File: src/rtl/convolution_seq_if.sv
// Bus bundle for the convolution issue sequencer: control inputs, memory/accumulator strobes, status.
// All strobes (rd_x, acc_en, wr_z, done) are valid-only: there is no ready, and the receiver must act on every cycle the strobe is high.
interface convolution_seq_if #(
    parameter int ADDRW = 5
);
    logic             start;
    logic             abort;
    logic [ADDRW:0]   size_x;
    logic [ADDRW:0]   size_y;
    logic [ADDRW-1:0] addr_x;
    logic [ADDRW-1:0] addr_y;
    logic             rd_x;
    logic             acc_en;
    logic             acc_first;
    logic             wr_z;
    logic [ADDRW:0]   addr_z;
    logic             busy;
    logic             done;
    // FSM state for observation: 0 IDLE, 1 RUN, 2 DRAIN, 3 DONE
    logic [1:0]       state_dbg;

    modport master (
        output start, abort, size_x, size_y,
        input  addr_x, addr_y, rd_x, acc_en, acc_first, wr_z, addr_z, busy, done, state_dbg
    );

    modport slave (
        input  start, abort, size_x, size_y,
        output addr_x, addr_y, rd_x, acc_en, acc_first, wr_z, addr_z, busy, done, state_dbg
    );
endinterface

File: src/rtl/convolution_seq.sv
// Issue-side sequencer for Z[n] = sum_k X[k]*Y[n-k]: walks every (n,k) term at one per cycle,
// drives X/Y read addresses, the accumulator enable/clear and the Z write strobe.
module convolution_seq #(
    parameter int ADDRW  = 5,
    parameter int RD_LAT = 1
) (
    input logic              clk,
    input logic              rstn,
    convolution_seq_if.slave bus
);
    localparam int EW = ADDRW + 2;
    localparam logic [EW-1:0] ONE = EW'(1);
    localparam logic [EW-1:0] TWO = EW'(2);

    typedef enum logic [1:0] {
        S_IDLE  = 2'd0,
        S_RUN   = 2'd1,
        S_DRAIN = 2'd2,
        S_DONE  = 2'd3
    } state_t;

    state_t state_q, state_d;

    logic [ADDRW:0] sx_q, sy_q;
    logic [EW-1:0]  n_q, k_q;
    logic           first_q;

    // Issue tags travel RD_LAT stages so acc_en lines up with read data
    logic [RD_LAT-1:0] p_v, p_first, p_last, p_final;
    logic [ADDRW:0]    p_n [RD_LAT];

    logic           wr_q, wr_final_q;
    logic [ADDRW:0] addr_z_q;

    logic [EW-1:0] sx_e, sy_e, last_n, kmax, n_inc, kmin_next;
    logic          k_is_max, final_term, issue, start_ok, zero_size, kill;

    always_comb begin
        sx_e       = EW'(sx_q);
        sy_e       = EW'(sy_q);
        last_n     = sx_e + sy_e - TWO;
        kmax       = (n_q < sx_e - ONE) ? n_q : sx_e - ONE;
        k_is_max   = (k_q == kmax);
        final_term = k_is_max && (n_q == last_n);
        n_inc      = n_q + ONE;
        // lowest k of the next output: max(0, n+1-size_y+1)
        kmin_next  = (n_inc >= sy_e) ? n_inc - sy_e + ONE : '0;
        issue      = (state_q == S_RUN);
        start_ok   = bus.start && !bus.abort;
        zero_size  = (bus.size_x == '0) || (bus.size_y == '0);
        kill       = bus.abort && (state_q != S_IDLE);
    end

    always_ff @(posedge clk or negedge rstn) begin
        if (!rstn) begin
            state_q <= S_IDLE;
        end else begin
            state_q <= state_d;
        end
    end

    always_comb begin
        state_d = state_q;
        case (state_q)
            S_IDLE: begin
                if (start_ok) begin
                    state_d = zero_size ? S_DONE : S_RUN;
                end
            end
            S_RUN: begin
                if (bus.abort) begin
                    state_d = S_IDLE;
                end else if (final_term) begin
                    state_d = S_DRAIN;
                end
            end
            S_DRAIN: begin
                if (bus.abort) begin
                    state_d = S_IDLE;
                end else if (wr_q && wr_final_q) begin
                    state_d = S_DONE;
                end
            end
            S_DONE: begin
                state_d = S_IDLE;
            end
            default: begin
                state_d = S_IDLE;
            end
        endcase
    end

    // Term walker; counters freeze on the final term so addresses hold afterwards
    always_ff @(posedge clk or negedge rstn) begin
        if (!rstn) begin
            sx_q    <= '0;
            sy_q    <= '0;
            n_q     <= '0;
            k_q     <= '0;
            first_q <= 1'b0;
        end else if (state_q == S_IDLE) begin
            if (start_ok && !zero_size) begin
                sx_q    <= bus.size_x;
                sy_q    <= bus.size_y;
                n_q     <= '0;
                k_q     <= '0;
                first_q <= 1'b1;
            end
        end else if (issue && !bus.abort && !final_term) begin
            if (k_is_max) begin
                n_q     <= n_inc;
                k_q     <= kmin_next;
                first_q <= 1'b1;
            end else begin
                k_q     <= k_q + ONE;
                first_q <= 1'b0;
            end
        end
    end

    always_ff @(posedge clk or negedge rstn) begin
        if (!rstn) begin
            p_v        <= '0;
            p_first    <= '0;
            p_last     <= '0;
            p_final    <= '0;
            for (int i = 0; i < RD_LAT; i++) begin
                p_n[i] <= '0;
            end
            wr_q       <= 1'b0;
            wr_final_q <= 1'b0;
            addr_z_q   <= '0;
        end else if (kill) begin
            p_v        <= '0;
            wr_q       <= 1'b0;
            wr_final_q <= 1'b0;
        end else begin
            p_v[0]     <= issue;
            p_first[0] <= first_q;
            p_last[0]  <= k_is_max;
            p_final[0] <= final_term;
            p_n[0]     <= n_q[ADDRW:0];
            for (int i = 1; i < RD_LAT; i++) begin
                p_v[i]     <= p_v[i-1];
                p_first[i] <= p_first[i-1];
                p_last[i]  <= p_last[i-1];
                p_final[i] <= p_final[i-1];
                p_n[i]     <= p_n[i-1];
            end
            // Z[n] is final the cycle after its highest-k term accumulates
            wr_q       <= p_v[RD_LAT-1] && p_last[RD_LAT-1];
            wr_final_q <= p_v[RD_LAT-1] && p_final[RD_LAT-1];
            if (p_v[RD_LAT-1] && p_last[RD_LAT-1]) begin
                addr_z_q <= p_n[RD_LAT-1];
            end
        end
    end

    assign bus.rd_x      = issue;
    assign bus.addr_x    = k_q[ADDRW-1:0];
    assign bus.addr_y    = ADDRW'(n_q - k_q);
    assign bus.acc_en    = p_v[RD_LAT-1];
    assign bus.acc_first = p_v[RD_LAT-1] && p_first[RD_LAT-1];
    assign bus.wr_z      = wr_q;
    assign bus.addr_z    = addr_z_q;
    assign bus.busy      = (state_q != S_IDLE);
    assign bus.done      = (state_q == S_DONE);
    assign bus.state_dbg = state_q;
endmodule

File: src/flat_wrapper.sv
// flat-port wrapper written by rule: the top's interface ports become plain ports
module convolution_seq_flat 
#(
    parameter int ADDRW  = 5,
    parameter int RD_LAT = 1
)
  (clk, rstn, bus_start, bus_abort, bus_size_x, bus_size_y, bus_addr_x, bus_addr_y, bus_rd_x, bus_acc_en, bus_acc_first, bus_wr_z, bus_addr_z, bus_busy, bus_done, bus_state_dbg);
  convolution_seq_if #(.ADDRW(ADDRW)) bus_i ();
  input logic clk;
  input logic rstn;
  input wire logic [$bits(bus_i.start)-1:0] bus_start;
  input wire logic [$bits(bus_i.abort)-1:0] bus_abort;
  input wire logic [$bits(bus_i.size_x)-1:0] bus_size_x;
  input wire logic [$bits(bus_i.size_y)-1:0] bus_size_y;
  output wire logic [$bits(bus_i.addr_x)-1:0] bus_addr_x;
  output wire logic [$bits(bus_i.addr_y)-1:0] bus_addr_y;
  output wire logic [$bits(bus_i.rd_x)-1:0] bus_rd_x;
  output wire logic [$bits(bus_i.acc_en)-1:0] bus_acc_en;
  output wire logic [$bits(bus_i.acc_first)-1:0] bus_acc_first;
  output wire logic [$bits(bus_i.wr_z)-1:0] bus_wr_z;
  output wire logic [$bits(bus_i.addr_z)-1:0] bus_addr_z;
  output wire logic [$bits(bus_i.busy)-1:0] bus_busy;
  output wire logic [$bits(bus_i.done)-1:0] bus_done;
  output wire logic [$bits(bus_i.state_dbg)-1:0] bus_state_dbg;
  assign bus_i.start = bus_start;
  assign bus_i.abort = bus_abort;
  assign bus_i.size_x = bus_size_x;
  assign bus_i.size_y = bus_size_y;
  assign bus_addr_x = bus_i.addr_x;
  assign bus_addr_y = bus_i.addr_y;
  assign bus_rd_x = bus_i.rd_x;
  assign bus_acc_en = bus_i.acc_en;
  assign bus_acc_first = bus_i.acc_first;
  assign bus_wr_z = bus_i.wr_z;
  assign bus_addr_z = bus_i.addr_z;
  assign bus_busy = bus_i.busy;
  assign bus_done = bus_i.done;
  assign bus_state_dbg = bus_i.state_dbg;
  convolution_seq #(.ADDRW(ADDRW), .RD_LAT(RD_LAT)) u_core (.clk(clk), .rstn(rstn), .bus(bus_i));
endmodule
File: config.mk
export PLATFORM = asap7
export DESIGN_NAME = convolution_seq_flat
export DESIGN_NICKNAME = d
export VERILOG_FILES = /design/src/rtl/convolution_seq_if.sv /design/src/rtl/convolution_seq.sv /design/src/flat_wrapper.sv
export SDC_FILE = /design/constraint.sdc
export NUM_CORES = 1
export LEC_CHECK = 0
export BUFFER_PORTS_ARGS = -buffer_cell BUFx3_ASAP7_75t_R
export CORE_MARGIN = 1.5
export CORE_UTILIZATION = 41
export CORNER = TC
export DETAILED_ROUTE_END_ITERATION = 8
export PLACE_DENSITY = 0.65
export SETUP_SLACK_MARGIN = 10.0
export SYNTH_ARGS = -nofsm -noshare
export SYNTH_HDL_FRONTEND = slang
export SYNTH_SLANG_ARGS = --single-unit
export TNS_END_PERCENT = 10
File: constraint.sdc
# times in ps, capacitances in fF
create_clock -name clk -period 510 [get_ports clk]
set_clock_uncertainty 15 [all_clocks]
set_input_delay 102 -clock clk [delete_from_list [all_inputs] [get_ports clk]]
set_output_delay 102 -clock clk [all_outputs]
set_load 2 [all_outputs]
### Word-level counts from Yosys, hierarchy flattened

Cells that the tools add are included.

* add/subtract/negate cells: 8
* $mul: 0
* div/mod/pow operators: 0
* order comparisons: 2
* eq/ne operators: 9
* shifts and indexed selects: 0
* mux-type cells: 23
* bitwise gates (word level): 1
* reductions and logical operators: 25

Operators with widths (count)
* 7-bit 2-to-1 mux: 9
* 7-bit by 1-bit adder with 7-bit output, second input constant: 3
* 7-bit equality test: 2
* 6-bit logical NOT: 2
* 2-bit 2-to-1 mux: 6
* 1-bit logical AND: 10
* 2-bit case mux with 4 select lines: 1
* 6-bit by 6-bit adder with 7-bit output: 1
* 7-bit by 6-bit greater-or-equal comparator with 1-bit output: 1
* 7-bit less-than comparator: 1
* 1-bit 2-to-1 mux: 7
* 6-bit by 1-bit subtractor with 7-bit output, second input constant: 1
* 7-bit by 2-bit subtractor with 7-bit output, second input constant: 1
* 7-bit by 6-bit subtractor with 7-bit output: 1
* 3-bit by 2-bit inequality test with 1-bit output, second input constant: 2
* 2-bit AND reduction: 3
* 3-bit AND reduction: 2
* 2-bit nonzero test: 3
* 5-bit subtractor: 1
* 2-bit equality test, second input constant: 2
* 1-bit logical NOT: 3
* 2-bit by 1-bit equality test with 1-bit output, second input constant: 1
* 2-bit logical NOT: 1
* 2-bit by 1-bit inequality test with 1-bit output, second input constant: 1
* other kinds (3): 3

* flip-flop bits (word level): 47
* bits in latches: 0
* RAM bits: 0
* bits in read-only memories: 0
* input bits: 16
* output and inout bits: 24
* logic and storage cells: 82
* memories kept: 0

### Logic depth before layout (Yosys ltp)

Gate-level depths: netlist of the first run.

* word-level depth: 9
* depth in mapped cells: 18
* gate-level depth less buffers: 16

### Worst setup path after synthesis of the first run

Ideal clock, no wire load.

* path type: reg2reg
* start: register u_core.sx_q[1]
* end: register u_core.k_q[4]
* setup time: 26.4 ps
* arrival time: 538.5 ps
* data required time: 468.6 ps
* setup slack: -70.0 ps
* stages on the path, launching flop included: 19
* path buffers: 2
* clock period less this slack: 580.0 ps
* cell sequence: DFFASRHQNx1 > BUFx6f > XNOR2x2 > NAND2x1 > INVx1 > FAx1 > INVx1 > FAx1 > INVx1 > FAx1 > FAx1 > XOR2x2 > AND4x1 > AND4x1 > NAND2x1 > OR5x1 > BUFx6f > OA211x2 > OAI22x1

* cells in the longest elaborated chain, start to end: 9
* elaborated cells between the ends (all ways): 15
* those cells by class: 3 x add/sub; 1 x order compare; 2 x eq/ne; 4 x mux; 5 x reduce/logical

RTL lines
* start, declared: RTL line convolution_seq.sv:24 `logic [ADDRW:0] sx_q, sy_q;`
* start signal, assigned: RTL line convolution_seq.sv:103 `sx_q <= bus.size_x;`
* 6-bit by 1-bit subtractor with 7-bit output: RTL line convolution_seq.sv:42 `kmax = (n_q < sx_e - ONE) ? n_q : sx_e - ONE;`
* 7-bit less-than comparator: RTL line convolution_seq.sv:42
* 7-bit 2-to-1 mux: RTL line convolution_seq.sv:42
* 7-bit equality test: RTL line convolution_seq.sv:43 `k_is_max = (k_q == kmax);`
* 1-bit logical AND: RTL line convolution_seq.sv:44 `final_term = k_is_max && (n_q == last_n);`
* 1-bit logical NOT: RTL line convolution_seq.sv:109 `end else if (issue && !bus.abort && !final_term) begin`
* 1-bit logical AND: RTL line convolution_seq.sv:109
* 2-bit nonzero test (no line)
* 2-bit AND reduction (no line)
* end signal, assigned: RTL line convolution_seq.sv:112 `k_q <= kmin_next;`
* end signal, assigned: RTL line convolution_seq.sv:115 `k_q <= k_q + ONE;`
* end, declared: RTL line convolution_seq.sv:25 `logic [EW-1:0] n_q, k_q;`

Several ways; a longest one is shown, not always the timed one. The select of a mux whose other input is x is not followed.
A chain may end at the register's enable or synchronous reset.

### Final worst setup path of the first run

* start: register u_core.sx_q[1]
* end: register u_core.n_q[0]

* cells in the longest elaborated chain, start to end: 9
* elaborated cells between the ends (all ways): 13
* those cells by class: 3 x add/sub; 1 x order compare; 2 x eq/ne; 1 x mux; 6 x reduce/logical

RTL lines
* 6-bit by 1-bit subtractor with 7-bit output: RTL line convolution_seq.sv:42
* 7-bit less-than comparator: RTL line convolution_seq.sv:42
* 7-bit 2-to-1 mux: RTL line convolution_seq.sv:42
* 7-bit equality test: RTL line convolution_seq.sv:43
* 1-bit logical AND: RTL line convolution_seq.sv:44
* 1-bit logical NOT: RTL line convolution_seq.sv:109
* 1-bit logical AND: RTL line convolution_seq.sv:109
* 2-bit nonzero test (no line)
* 3-bit AND reduction (no line) *
* end signal, assigned: RTL line convolution_seq.sv:111 `n_q <= n_inc;`
* end, declared: RTL line convolution_seq.sv:25

Every way passes the cells marked *; elsewhere a longest branch is shown, timed or not.

==> results of run 1 <==
cells in the mapped netlist, types with 8 or more instances:
master and instances:
AND3x1 18, OA22x2 8, DFFASRHQNx1 47, NOR2x1 18, AO21x1 27, NAND2x1 18
BUFx2 22, OR3x1 15, FAx1 11, AOI21x1 9, OA21x2 14, INVx1 44
XNOR2x2 40, AND2x2 15
worst min path at each step:
stage / slack [ps] / end / start / cells after the start
3_5_place_dp: 43 / u_core.k_q[6]$_DFFE_PN0P_ / u_core.k_q[6]$_DFFE_PN0P_ / 1
5_1_grt: 41 / u_core.sx_q[4]$_DFFE_PN0P_ / bus_size_x[4] / 2
3_3_place_gp: 43 / u_core.k_q[6]$_DFFE_PN0P_ / u_core.k_q[6]$_DFFE_PN0P_ / 1
6_report: 41 / u_core.k_q[6]$_DFFE_PN0P_ / u_core.k_q[6]$_DFFE_PN0P_ / 1
2_1_floorplan: 40 / u_core.k_q[6]$_DFFE_PN0P_ / u_core.k_q[6]$_DFFE_PN0P_ / 1
4_1_cts: 40 / u_core.k_q[6]$_DFFE_PN0P_ / u_core.k_q[6]$_DFFE_PN0P_ / 1
worst max-delay path, cell delays in order, from the launching register on:
cell and delay, ps:
DFFASRHQNx1 66, XNOR2x2 40, NAND2x1 10, INVx1 12
FAx1 21, INVx1 17, FAx1 22, INVx1 17
FAx1 32, FAx1 57, XOR2x2 40, AND4x1 27
AND4x1 36, NAND2x1 11, OR5x2 62, BUFx3 30
AND5x1 25, AO21x1 22
cells by family after synthesis:
logic type      after synthesis  share of synthesized area
other cells                   1                  0.0007855
flops                        47                     0.3200
fa+ha+maj                    16                    0.05211
buf+inv                      76                    0.08379
simple gates                116                     0.2003
xor+xnor                     49                     0.1417
compound gates               93                     0.2014
layer usage:
metal	vias up	global-route usage
M3	195	0.1362
M2	2199	0.1478
M4	20	0.01631
M6	0	0
M1	1474	-
M7	-	0
M5	0	0.009610
metrics by stage:
stage / setup TNS (ps) / area [sq um]
after global routing: -1170 / 65.11
final: -834.4 / 65.11
after global placement: -857.6 / 64.43
after CTS: -941.5 / 65.11
after detailed placement: -1064 / 64.43
after floorplan: -904.8 / 57.69
state kept, by name, summed over array words and instances, names as in the netlist, 2 cells and up:
signal	flops
u_core.p_n	6
u_core.sx_q	6
u_core.bus.state_dbg	2
u_core.n_q	7
u_core.k_q	7
u_core.bus.addr_z	6
u_core.sy_q	6
power by group through the flow:
stage	sequential, mW	combinational, mW	clock, mW
final	0.190	0.722	0.0571
after global routing	0.193	0.755	0.0610
after CTS	0.190	0.725	0.0582
after detailed placement	0.193	0.724	0
after global placement	0.192	0.718	0
after floorplan	0.183	0.604	0
layout make-up:
cell class / instances / area [sq um]
Multi-Input combinational cell: 274 / 33.17
Clock inverter: 2 / 0.1604
Tie cell: 47 / 2.056
Inverter: 45 / 1.983
Clock buffer: 5 / 0.5103
Timing Repair Buffer: 79 / 6.969
Sequential cell: 47 / 17.82
Fill cell: 700 / 66.54
Tap cell: 84 / 2.449
what timing repair did:
item                                    CTS  global route
gates resized for setup                   1             0
pin swaps                                10             2
hold buffers                              0             0
cloned                                    0             0
endpoints found under the setup margin   18            19
==> reports/results.md, run 1 <==
| Group | Item | Value |
|---|---|---|
| placed design | Gp weighted congestion | 0.5789 |
| clocking | Post-CTS setup repair buffer count | 0 |
| sta | Final WS setup | -59.11 ps |
| routing | Detailed-routing wirelength on M2 | 469 um |
| global route | Largest net degree at the start of global routing | 48 |
| clocking | Root cell of the clock tree | BUFx4 |
| power | Ratio of total power to cell area | 14880 mW/mm^2 |
| floorplan | Number of placement rows | 42 |
| synth | Post-synthesis async set-or-reset flop share | 1.000 |
| routing | Via count normalized by instance count | 6.669 |
| clocking | Total number of clock tree sinks | 47 |
| sta | Maximum frequency from static timing analysis | 1757 MHz |
| routing | First-iteration detailed-routing DRC count | 95 |
| finish | # nets final | 526 |
| power | Net switching power | 0.4175 mW |
| routing | Routed wire length on M3 | 566 um |
| global route | Aggregate global-route resource usage | 0.06417 |
| sta | Number of endpoints failing setup at the final stage | 17 |
| placed design | Placed insts | 576 |
| worst hold path | Tightest Hold Check Type | flop to flop |
| sta | Worst relative slew slack | 0.5553 |
| floorplan | Floorplan Core Area | 131.7 sq um |
| power | Proportion of power drawn by flip-flops and latches | 0.196 |
| finish | Number of antenna cells inserted | 0 |
| routing | Total number of vias | 3888 |
| power | Overall power after layout | 0.9690 mW |
| floorplan | Overall die height | 14.65 um |
| global route | First-pass GRT wire length | 1775 um |
| finish | Proportion of layout cells with a drive suffix above 1 | 0.3928 |
| worst setup path | Worst setup endpoint | u_core.n_q[0]$_DFFE_PN0P_ |
| routing | M4 wire length | 75 um |
| job | Maxcap violations | 0 |
| worst setup path | Startpoint type of the worst setup path | flop |
| finish | Non-filler instance count after layout | 583 |
| worst setup path | Worst reg2reg setup slack | -59 ps |
| sta | Share of the cycle needed by the critical path after routing | 1.116 |
| power | Total internal power | 0.5514 mW |
| finish | Most common library cell in the layout ignoring fill and taps | BUFx3 |
| synth | Synth top area cells | DFFASRHQNx1 32%, XNOR2x2 12%, AO21x1 4.2% |
| floorplan | Horiz. Die Dim | 14.65 um |
| synth | Yosys top cell area share | 0.3200 |
| power | Switching power share of the total | 0.4309 |
| finish | Post-Route Utilization | 0.4946 |
| clocking | H-tree depth | 2 |
| worst setup path | Data required time of the critical path | 550 ps |
| placed design | Worst-case setup slack after placement | -71.88 ps |
| placed design | Count of input and output buffers | 39 |
| synth | Synthesized area divided by synthesized cell count | 0.1399 sq um |
| power | Largest voltage drop on the vdd net | 3.969 mV |
| routing | Uppermost metal layer occupied by signal nets | M5 |
| worst setup path | Arrival time at the worst endpoint | 609 ps |
| power | Comb power frac | 0.745 |
| sta | Worst Tran Pin Value | 142.3 ps |
| routing | Per-cell routed wire length | 1.931 um |
| sta | Minimum clock period after layout | 569.1 ps |
| finish | Commonest cells after routing, fill and taps aside | 78 x BUFx3, 47 x DFFASRHQNx1, 47 x TIEHIx1 |
| worst setup path | Startpoint of the worst-slack reg-to-reg timing path | u_core.sx_q[1]$_DFFE_PN0P_ |
| global route | Vias in the first global route | 3554 |
| routing | Post-detailed-route DRC marker count | 0 |
| sta | Unrepaired setup endpoints after global routing | true |
| floorplan | Boundary pin count | 40 |
| run status | Violated checks | setup timing |
| worst setup path | WS Path Type | flop to flop |
| finish | Area grow syn2layout | 16.94% |
| clocking | Clock tree from TritonCTS | built |
| run status | Status | finished with violations |
| synth | Number of instances in the synthesized netlist | 398 |
| power | Static leakage power | 50.10 nW |
| routing | Detailed Route WL | 1126 um |
| worst setup path | Largest fanout on the critical path | 7 |
| sta | Worst hold slack across all endpoints | 40.80 ps |
| global route | Grt ovf | 0 |
| worst setup path | Critical Path Sink Type | flop |
| power | Fraction of power consumed by the clock network | 0.059 |
| routing | Number of detailed-route iterations in the first pass | 4 |
| floorplan | Die area | 214.7 sq um |
| placed design | DP Wirelength | 913.2 um |
| synth | Count of cell types in the netlist | 40 |
| worst setup path | Launching element of the worst setup path | u_core.sx_q[1]$_DFFE_PN0P_ |
| synth | Yosys reg bits | 47 |
| clocking | Maximum clock path buffer count | 2 |
| sta | Max-slew violation count | 0 |
| synth | Seq/Total Area, Yosys | 0.3200 |
| clocking | Inserted Clock Buffers | 5 |
| sta | Final count of hold timing violations | 0 |
| floorplan | Initial Utilization | 0.4229 |
| worst setup path | Depth of the most critical reg-to-reg path | 17 |
| synth | Post-synthesis instance area | 55.68 sq um |
| synth | Main synth FF type | DFFASRHQNx1 |
| synth | Synth Warn # | 1 |
| worst setup path | Reg2reg end | u_core.n_q[0]$_DFFE_PN0P_ |
| clocking | Clock latency at the later pin of the worst-skew pair | 59 ps |
| clocking | CTS clk-pin slew, worst paths | 28 ps |
| routing | ANT nets after route | 0 |
| synth | Most area-hungry cell type in the Yosys netlist | DFFASRHQNx1 |
Note: power is estimated with default switching activity, not from simulation.
==> inputs of run 2 (changes only) <==
--- a/config.mk
+++ b/config.mk
@@ -11,6 +11,7 @@
 export CORNER = TC
 export DETAILED_ROUTE_END_ITERATION = 8
 export PLACE_DENSITY = 0.65
+export RECOVER_POWER = 100
 export SETUP_SLACK_MARGIN = 10.0
 export SYNTH_ARGS = -nofsm -noshare
 export SYNTH_HDL_FRONTEND = slang
==> run 2 against run 1 <==
The flow still finishes with violations (setup timing); routed wire length about the same; count of clock-buffer cells in the layout unchanged; non-clock buffer count stayed put; largest power group unchanged; register-to-register slack about the same; sequential share of layout area is 0.16 points higher; final area fell by 0.58%; global-route usage is the same; worst hold slack did not move; largest cell class unchanged; combinational power is 1% lower; fmax barely moved; sequential power about the same.
==> reports/results.md, run 2 (same netlist as run 1, synthesis figures left out) <==
| Group | Item | Value |
|---|---|---|
| finish | Most common library cell in the layout ignoring fill and taps | BUFx3 |
| routing | First-iteration detailed-routing DRC count | 105 |
| routing | Uppermost metal layer occupied by signal nets | M5 |
| floorplan | Floorplan Core Area | 131.7 sq um |
| finish | # nets final | 526 |
| routing | Detailed-routing wirelength on M2 | 466 um |
| clocking | H-tree depth | 2 |
| worst setup path | Largest stage delay on the critical path | 66 ps |
| placed design | Cell area reported after detailed placement | 64.43 sq um |
| sta | Max-slew violation count | 0 |
| power | Total internal power | 0.5432 mW |
| clocking | Inserted Clock Buffers | 5 |
| worst setup path | Cell at the slowest stage of the critical path | DFFASRHQNx1 |
| clocking | CTS clk-pin slew, worst paths | 28 ps |
| worst setup path | Worst reg2reg setup slack | -59 ps |
| routing | Post-detailed-route DRC marker count | 0 |
| clocking | Root cell of the clock tree | BUFx4 |
| placed design | Gp weighted congestion | 0.5789 |
| power | Net switching power | 0.4167 mW |
| run status | Violated checks | setup timing |
| finish | Area grow syn2layout | 16.26% |
| sta | Maximum frequency from static timing analysis | 1757 MHz |
| routing | Number of detailed-route iterations in the first pass | 4 |
| placed design | DP Wirelength | 913.2 um |
| clocking | Total number of clock tree sinks | 47 |
| power | Static leakage power | 48.85 nW |
| finish | Proportion of layout cells with a drive suffix above 1 | 0.3928 |
| worst setup path | Largest fanout on the critical path | 7 |
| clocking | Clock latency at the later pin of the worst-skew pair | 59 ps |
| routing | M4 wire length | 80 um |
| finish | Registers with the most flip-flops | u_core.k_q (7), u_core.n_q (7) |
| global route | Largest net degree at the start of global routing | 48 |
| floorplan | Die area | 214.7 sq um |
| finish | Number of antenna cells inserted | 0 |
| routing | Total number of vias | 3892 |
| power | Largest voltage drop on the vdd net | 3.951 mV |
| finish | Fin area | 64.74 sq um |
| worst setup path | Arrival time at the worst endpoint | 609 ps |
| floorplan | Overall die height | 14.65 um |
| sta | Final WS setup | -59.00 ps |
| power | Overall power after layout | 0.9599 mW |
| global route | Grt ovf | 0 |
| sta | Number of endpoints failing setup at the final stage | 17 |
| clocking | Clock tree from TritonCTS | built |
| floorplan | Boundary pin count | 40 |
| power | Comb power frac | 0.743 |
| clocking | Maximum clock path buffer count | 2 |
| worst setup path | Cell repeated most along the worst path | FAx1 |
| sta | Final TNS setup | -834.5 ps |
| sta | Minimum clock period after layout | 569.0 ps |
| worst setup path | Cells along the critical path | XNOR2x2, NAND2x1, INVx1, FAx1, INVx1, FAx1, INVx1, FAx1, FAx1, XOR2x2, AND4x1, AND4x1, NAND2x1, OR5x2, BUFx3, AND5x1, AO21x1 |
| sta | Worst Tran Pin Value | 204.1 ps |
| worst setup path | Startpoint type of the worst setup path | flop |
| routing | ANT nets after route | 0 |
| finish | Commonest cells after routing, fill and taps aside | 52 x BUFx3, 47 x DFFASRHQNx1, 47 x TIEHIx1 |
| worst setup path | WS Path Type | flop to flop |
| worst hold path | Tightest Hold Check Type | flop to flop |
| run status | Status | finished with violations |
| job | Maxcap violations | 0 |
| placed design | Count of input and output buffers | 39 |
| routing | Via count normalized by instance count | 6.676 |
| worst setup path | Startpoint of the worst-slack reg-to-reg timing path | u_core.sx_q[1]$_DFFE_PN0P_ |
| global route | Aggregate global-route resource usage | 0.06417 |
| worst setup path | Depth of the most critical reg-to-reg path | 17 |
| sta | Worst relative slew slack | 0.3620 |
| finish | Filler cell count | 698 |
| power | Switching power share of the total | 0.4341 |
| global route | Vias in the first global route | 3554 |
| sta | Final count of hold timing violations | 0 |
| finish | FF/Latch Area | 17.82 sq um |
| floorplan | Initial Utilization | 0.4229 |
| floorplan | Number of placement rows | 42 |
| sta | Share of the cycle needed by the critical path after routing | 1.116 |
| worst setup path | Critical Path Sink Type | flop |
| power | Fraction of power consumed by the clock network | 0.060 |
| worst setup path | Reg2reg end | u_core.n_q[0]$_DFFE_PN0P_ |
| floorplan | Horiz. Die Dim | 14.65 um |
| worst hold path | Min-Delay Endpoint | u_core.k_q[6]$_DFFE_PN0P_ |
| power | Proportion of power drawn by flip-flops and latches | 0.197 |
| finish | Area of combinational cells with multiple inputs | 33.17 sq um |
| worst setup path | Data required time of the critical path | 550 ps |
| routing | Per-cell routed wire length | 1.933 um |
| routing | Routed wire length on M3 | 562 um |
| sta | Unrepaired setup endpoints after global routing | true |
| power | Ratio of total power to cell area | 14830 mW/mm^2 |
| routing | Detailed Route WL | 1127 um |
| clocking | Post-CTS setup repair buffer count | 0 |
| global route | First-pass GRT wire length | 1775 um |
| worst hold path | Origin of the worst min-delay path | u_core.k_q[6]$_DFFE_PN0P_ |
| worst hold path | Number of stages on the worst hold path | 1 |
-- run 2: power groups by stage --
stage	Clock [mW]	Combinational, mW	Sequential, mW
floorplan	0	0.604	0.183
global route	0.0610	0.746	0.193
global placement	0	0.718	0.192
CTS	0.0582	0.725	0.190
detailed placement	0	0.724	0.193
finish	0.0571	0.713	0.189
-- run 2: timing repair --
item                       CTS  global route
hold buffers                 0             0
hold endpoints to repair     0             0
setup endpoints to repair   18            19
pin swaps                   10             2
resized for setup            1             0
-- run 2: per-layer routing --
metal,global-route usage,vias to the layer above
M1,-,1474
M2,0.1478,2199
M3,0.1362,199
M4,0.01631,20
M5,0.009610,0
M6,0,0
M7,0,-
-- run 2: cell type report --
class	instances	share of cell area
tie cells	47	0.03176
clock inverters	2	0.002477
well taps	84	0.03784
inverters	45	0.03063
flip-flops and latches	47	0.2752
clock buffers	5	0.007883
multi-input cells	274	0.5124
repair buffers	79	0.1018
-- run 2: through the flow --
stage            util  cells  hold slack (ps)  worst slack (ps)
6_report       0.4917    583            40.80            -59.00
5_1_grt        0.4917    583            40.58            -78.27
4_1_cts        0.4946    583            40.33            -65.27
3_5_place_dp   0.4894    576            42.78            -71.88
3_3_place_gp   0.4894    576            42.60            -60.13
2_1_floorplan       -    444            40.14            -67.58
-- run 2: how the worst max path moves through the flow --
stage	start	end	slack [ps]	depth (start not counted)
after floorplan	u_core.sx_q[1]$_DFFE_PN0P_	u_core.k_q[4]$_DFFE_PN0P_	-68	18
after global placement	u_core.sx_q[1]$_DFFE_PN0P_	u_core.k_q[4]$_DFFE_PN0P_	-60	16
after detailed placement	u_core.sx_q[1]$_DFFE_PN0P_	u_core.k_q[4]$_DFFE_PN0P_	-72	16
after CTS	u_core.sx_q[1]$_DFFE_PN0P_	u_core.k_q[4]$_DFFE_PN0P_	-65	16
after global routing	u_core.sx_q[1]$_DFFE_PN0P_	u_core.k_q[4]$_DFFE_PN0P_	-78	16
final	u_core.sx_q[1]$_DFFE_PN0P_	u_core.n_q[0]$_DFFE_PN0P_	-59	17
-- run 2: critical path: cells and delay by family (launching register included) --
family	cells	cell delay (ps)
fa+ha+maj	4	133
xor+xnor	2	80
compound gates	1	22
flops	1	66
simple gates	6	171
buf+inv	4	76
==> inputs of run 3 (changes only) <==
--- a/config.mk
+++ b/config.mk
@@ -10,7 +10,7 @@
 export CORE_UTILIZATION = 41
 export CORNER = TC
 export DETAILED_ROUTE_END_ITERATION = 8
-export PLACE_DENSITY = 0.65
+export PLACE_DENSITY = 0.72
 export RECOVER_POWER = 100
 export SETUP_SLACK_MARGIN = 10.0
 export SYNTH_ARGS = -nofsm -noshare
==> constraint.sdc (replaced) <==
# times in ps, capacitances in fF
create_clock -name clk -period 620 [get_ports clk]
set_clock_uncertainty 15 [all_clocks]
set_input_delay 124 -clock clk [delete_from_list [all_inputs] [get_ports clk]]
set_output_delay 124 -clock clk [all_outputs]
set_load 2 [all_outputs]
==> run 3 against run 2 <==
The run now ends clean; routed wire length fell by 2.1%; register-to-register slack better by 96 ps; via count shrank 1.8%; combinational power fell by 24%; largest cell class unchanged; first-iteration DRC count fell by 2.9%; critical path type unchanged.
==> reports/results.md, run 3 (same netlist as run 1, synthesis figures left out) <==
| Group | Item | Value |
|---|---|---|
| run status | Status | complete, no violations |
| floorplan | Boundary pin count | 40 |
| routing | Detailed Route WL | 1103 um |
| sta | Share of the cycle needed by the critical path after routing | 0.9406 |
| floorplan | Floorplan Core Area | 131.7 sq um |
| finish | Proportion of layout cells with a drive suffix above 1 | 0.3581 |
| sta | Max-slew violation count | 0 |
| power | Static leakage power | 44.25 nW |
| power | Ratio of total power to cell area | 12150 mW/mm^2 |
| power | Net switching power | 0.3412 mW |
| routing | First-iteration detailed-routing DRC count | 102 |
| worst setup path | Largest fanout on the critical path | 11 |
| power | Switching power share of the total | 0.4496 |
| worst setup path | Critical Path Sink Type | flop |
| worst setup path | Cell at the slowest stage of the critical path | OR5x2 |
| clocking | Maximum clock path buffer count | 2 |
| clocking | H-tree depth | 2 |
| worst setup path | Cell repeated most along the worst path | FAx1 |
| floorplan | Die area | 214.7 sq um |
| global route | Grt ovf | 0 |
| floorplan | Horiz. Die Dim | 14.65 um |
| global route | Vias in the first global route | 3474 |
| sta | Maximum frequency from static timing analysis | 1715 MHz |
| finish | Registers with the most flip-flops | u_core.k_q (7), u_core.n_q (7) |
| floorplan | Number of placement rows | 42 |
| worst hold path | Number of stages on the worst hold path | 1 |
| finish | Filler cell count | 671 |
| power | Largest voltage drop on the vdd net | 3.086 mV |
| worst setup path | Arrival time at the worst endpoint | 608 ps |
| sta | Worst Tran Pin Value | 228.4 ps |
| power | Comb power frac | 0.718 |
| routing | Post-detailed-route DRC marker count | 0 |
| clocking | Inserted Clock Buffers | 5 |
| power | Total internal power | 0.4176 mW |
| placed design | Placed insts | 547 |
| global route | Aggregate global-route resource usage | 0.06394 |
| sta | Final count of hold timing violations | 0 |
| worst setup path | Largest stage delay on the critical path | 68 ps |
| sta | Minimum clock period after layout | 583.2 ps |
| worst setup path | Depth of the most critical reg-to-reg path | 16 |
| job | Maxcap violations | 0 |
| global route | Largest net degree at the start of global routing | 48 |
| clocking | Clock tree from TritonCTS | built |
| routing | ANT nets after route | 0 |
| power | Fraction of power consumed by the clock network | 0.065 |
| sta | Number of endpoints failing setup at the final stage | 0 |
| global route | First-pass GRT wire length | 1760 um |
| clocking | CTS clk-pin slew, worst paths | 27 ps |
| worst hold path | Tightest Hold Check Type | flop to flop |
| sta | Final TNS setup | 0 ps |
| worst setup path | WS Path Type | flop to flop |
| floorplan | Overall die height | 14.65 um |
| placed design | DP Wirelength | 900.3 um |
| finish | Area grow syn2layout | 12.20% |
| clocking | Clock latency at the later pin of the worst-skew pair | 60 ps |
| routing | Per-cell routed wire length | 1.984 um |
| finish | Number of antenna cells inserted | 0 |
| worst setup path | Data required time of the critical path | 645 ps |
| floorplan | Initial Utilization | 0.4229 |
| routing | Via count normalized by instance count | 6.874 |
| placed design | Count of input and output buffers | 39 |
| routing | Number of detailed-route iterations in the first pass | 4 |
| sta | Worst relative slew slack | 0.2864 |
| clocking | Quantity of hold-fixing buffers added after cts | 0 |
| finish | # nets final | 498 |
| worst setup path | Cells along the critical path | XNOR2x2, NAND2x1, INVx1, FAx1, INVx1, FAx1, INVx1, FAx1, FAx1, XOR2x2, AND4x1, AND4x1, NAND2x1, OR5x2, AND2x2, OAI22x1 |
| finish | Commonest cells after routing, fill and taps aside | 47 x DFFASRHQNx1, 47 x TIEHIx1, 44 x INVx1 |
| worst setup path | Startpoint type of the worst setup path | flop |
| placed design | Gp weighted congestion | 0.5945 |
| sta | Unrepaired setup endpoints after global routing | false |
| finish | Non-filler instance count after layout | 556 |
| clocking | Total number of clock tree sinks | 47 |
| power | Proportion of power drawn by flip-flops and latches | 0.218 |
| routing | Total number of vias | 3822 |
| clocking | Root cell of the clock tree | BUFx4 |
==> run 3: cell types whose count changed in the layout (fill, tap and decap cells not counted), sizes merged <==
cell     change
BUF         -28
CKINVDC      +1
==> run 3: layer usage <==
| metal | GRT usage | vias to the layer above | wire [um] |
|---|---|---|---|
| M1 | - | 1417 | - |
| M2 | 0.1456 | 2169 | 434 |
| M3 | 0.1316 | 213 | 554 |
| M4 | 0.02279 | 23 | 99 |
| M5 | 0.01019 | 0 | 14 |
| M6 | 0 | 0 | 0 |
| M7 | 0 | - | 0 |
==> run 3: area by class of cell <==
type	instances	area (sq um)	share of cell area
inverter	45	1.983	0.03174
multi-input combinational	274	33.11	0.5300
sequential	47	17.82	0.2852
tap	84	2.449	0.03921
timing repair buffer	51	4.068	0.06511
tie	47	2.056	0.03291
clock inverter	3	0.4811	0.007701
clock buffer	5	0.5103	0.008168
==> run 3: what timing repair did <==
item                       CTS  global route
gates resized for setup      0             1
setup buffers                0             1
setup endpoints to repair    0            15
==> run 3: final timing paths <==
kind / from / end / slack (ps)
max in group asynchronous: rstn / u_core.sx_q[0]$_DFFE_PN0P_ / 456
setup reg to reg: u_core.sx_q[1]$_DFFE_PN0P_ / u_core.k_q[3]$_DFFE_PN0P_ / 37
hold / removal: u_core.first_q$_DFFE_PN0P_ / u_core.p_first$_DFFE_PN0N_ / 41
hold reg to reg: u_core.first_q$_DFFE_PN0P_ / u_core.p_first$_DFFE_PN0N_ / 41
setup / recovery: u_core.sx_q[1]$_DFFE_PN0P_ / u_core.k_q[3]$_DFFE_PN0P_ / 37
min in group asynchronous: rstn / u_core.k_q[3]$_DFFE_PN0P_ / 78
==> run 3: power groups by stage <==
stage	Clock (mW)	Combinational [mW]	Sequential (mW)
after floorplan	0	0.497	0.151
after global placement	0	0.547	0.167
after detailed placement	0	0.552	0.168
after CTS	0.0496	0.553	0.166
after global routing	0.0520	0.568	0.168
final	0.0490	0.545	0.165
==> run 3: worst max-delay path: cells and delay by family (launching register included) <==
family | cells | cell delay, ps
AND/OR/NAND/NOR | 6 | 199
adder cells (fa/ha/maj) | 4 | 135
XOR/XNOR | 2 | 81
flip-flops | 1 | 65
buffers and inverters | 3 | 47
AO/OA/AOI/OAI | 1 | 18
==> run 3: through the flow <==
| step | hold WS [ps] | total power, mW | util | cell area (sq um) | setup WS [ps] |
|---|---|---|---|---|---|
| 3_5_place_dp | 42.27 | 0.7198 | 0.4697 | 61.83 | 17.00 |
| 6_report | 40.64 | 0.7588 | 0.4745 | 62.48 | 36.82 |
| 3_3_place_gp | 42.33 | 0.7135 | 0.4697 | 61.83 | 29.62 |
| 5_1_grt | 42.44 | 0.7882 | 0.4745 | 62.48 | 13.58 |
| 4_1_cts | 40.86 | 0.7680 | 0.4772 | 62.83 | 14.07 |
| 2_1_floorplan | 40.14 | 0.6474 | - | 57.69 | 40.02 |
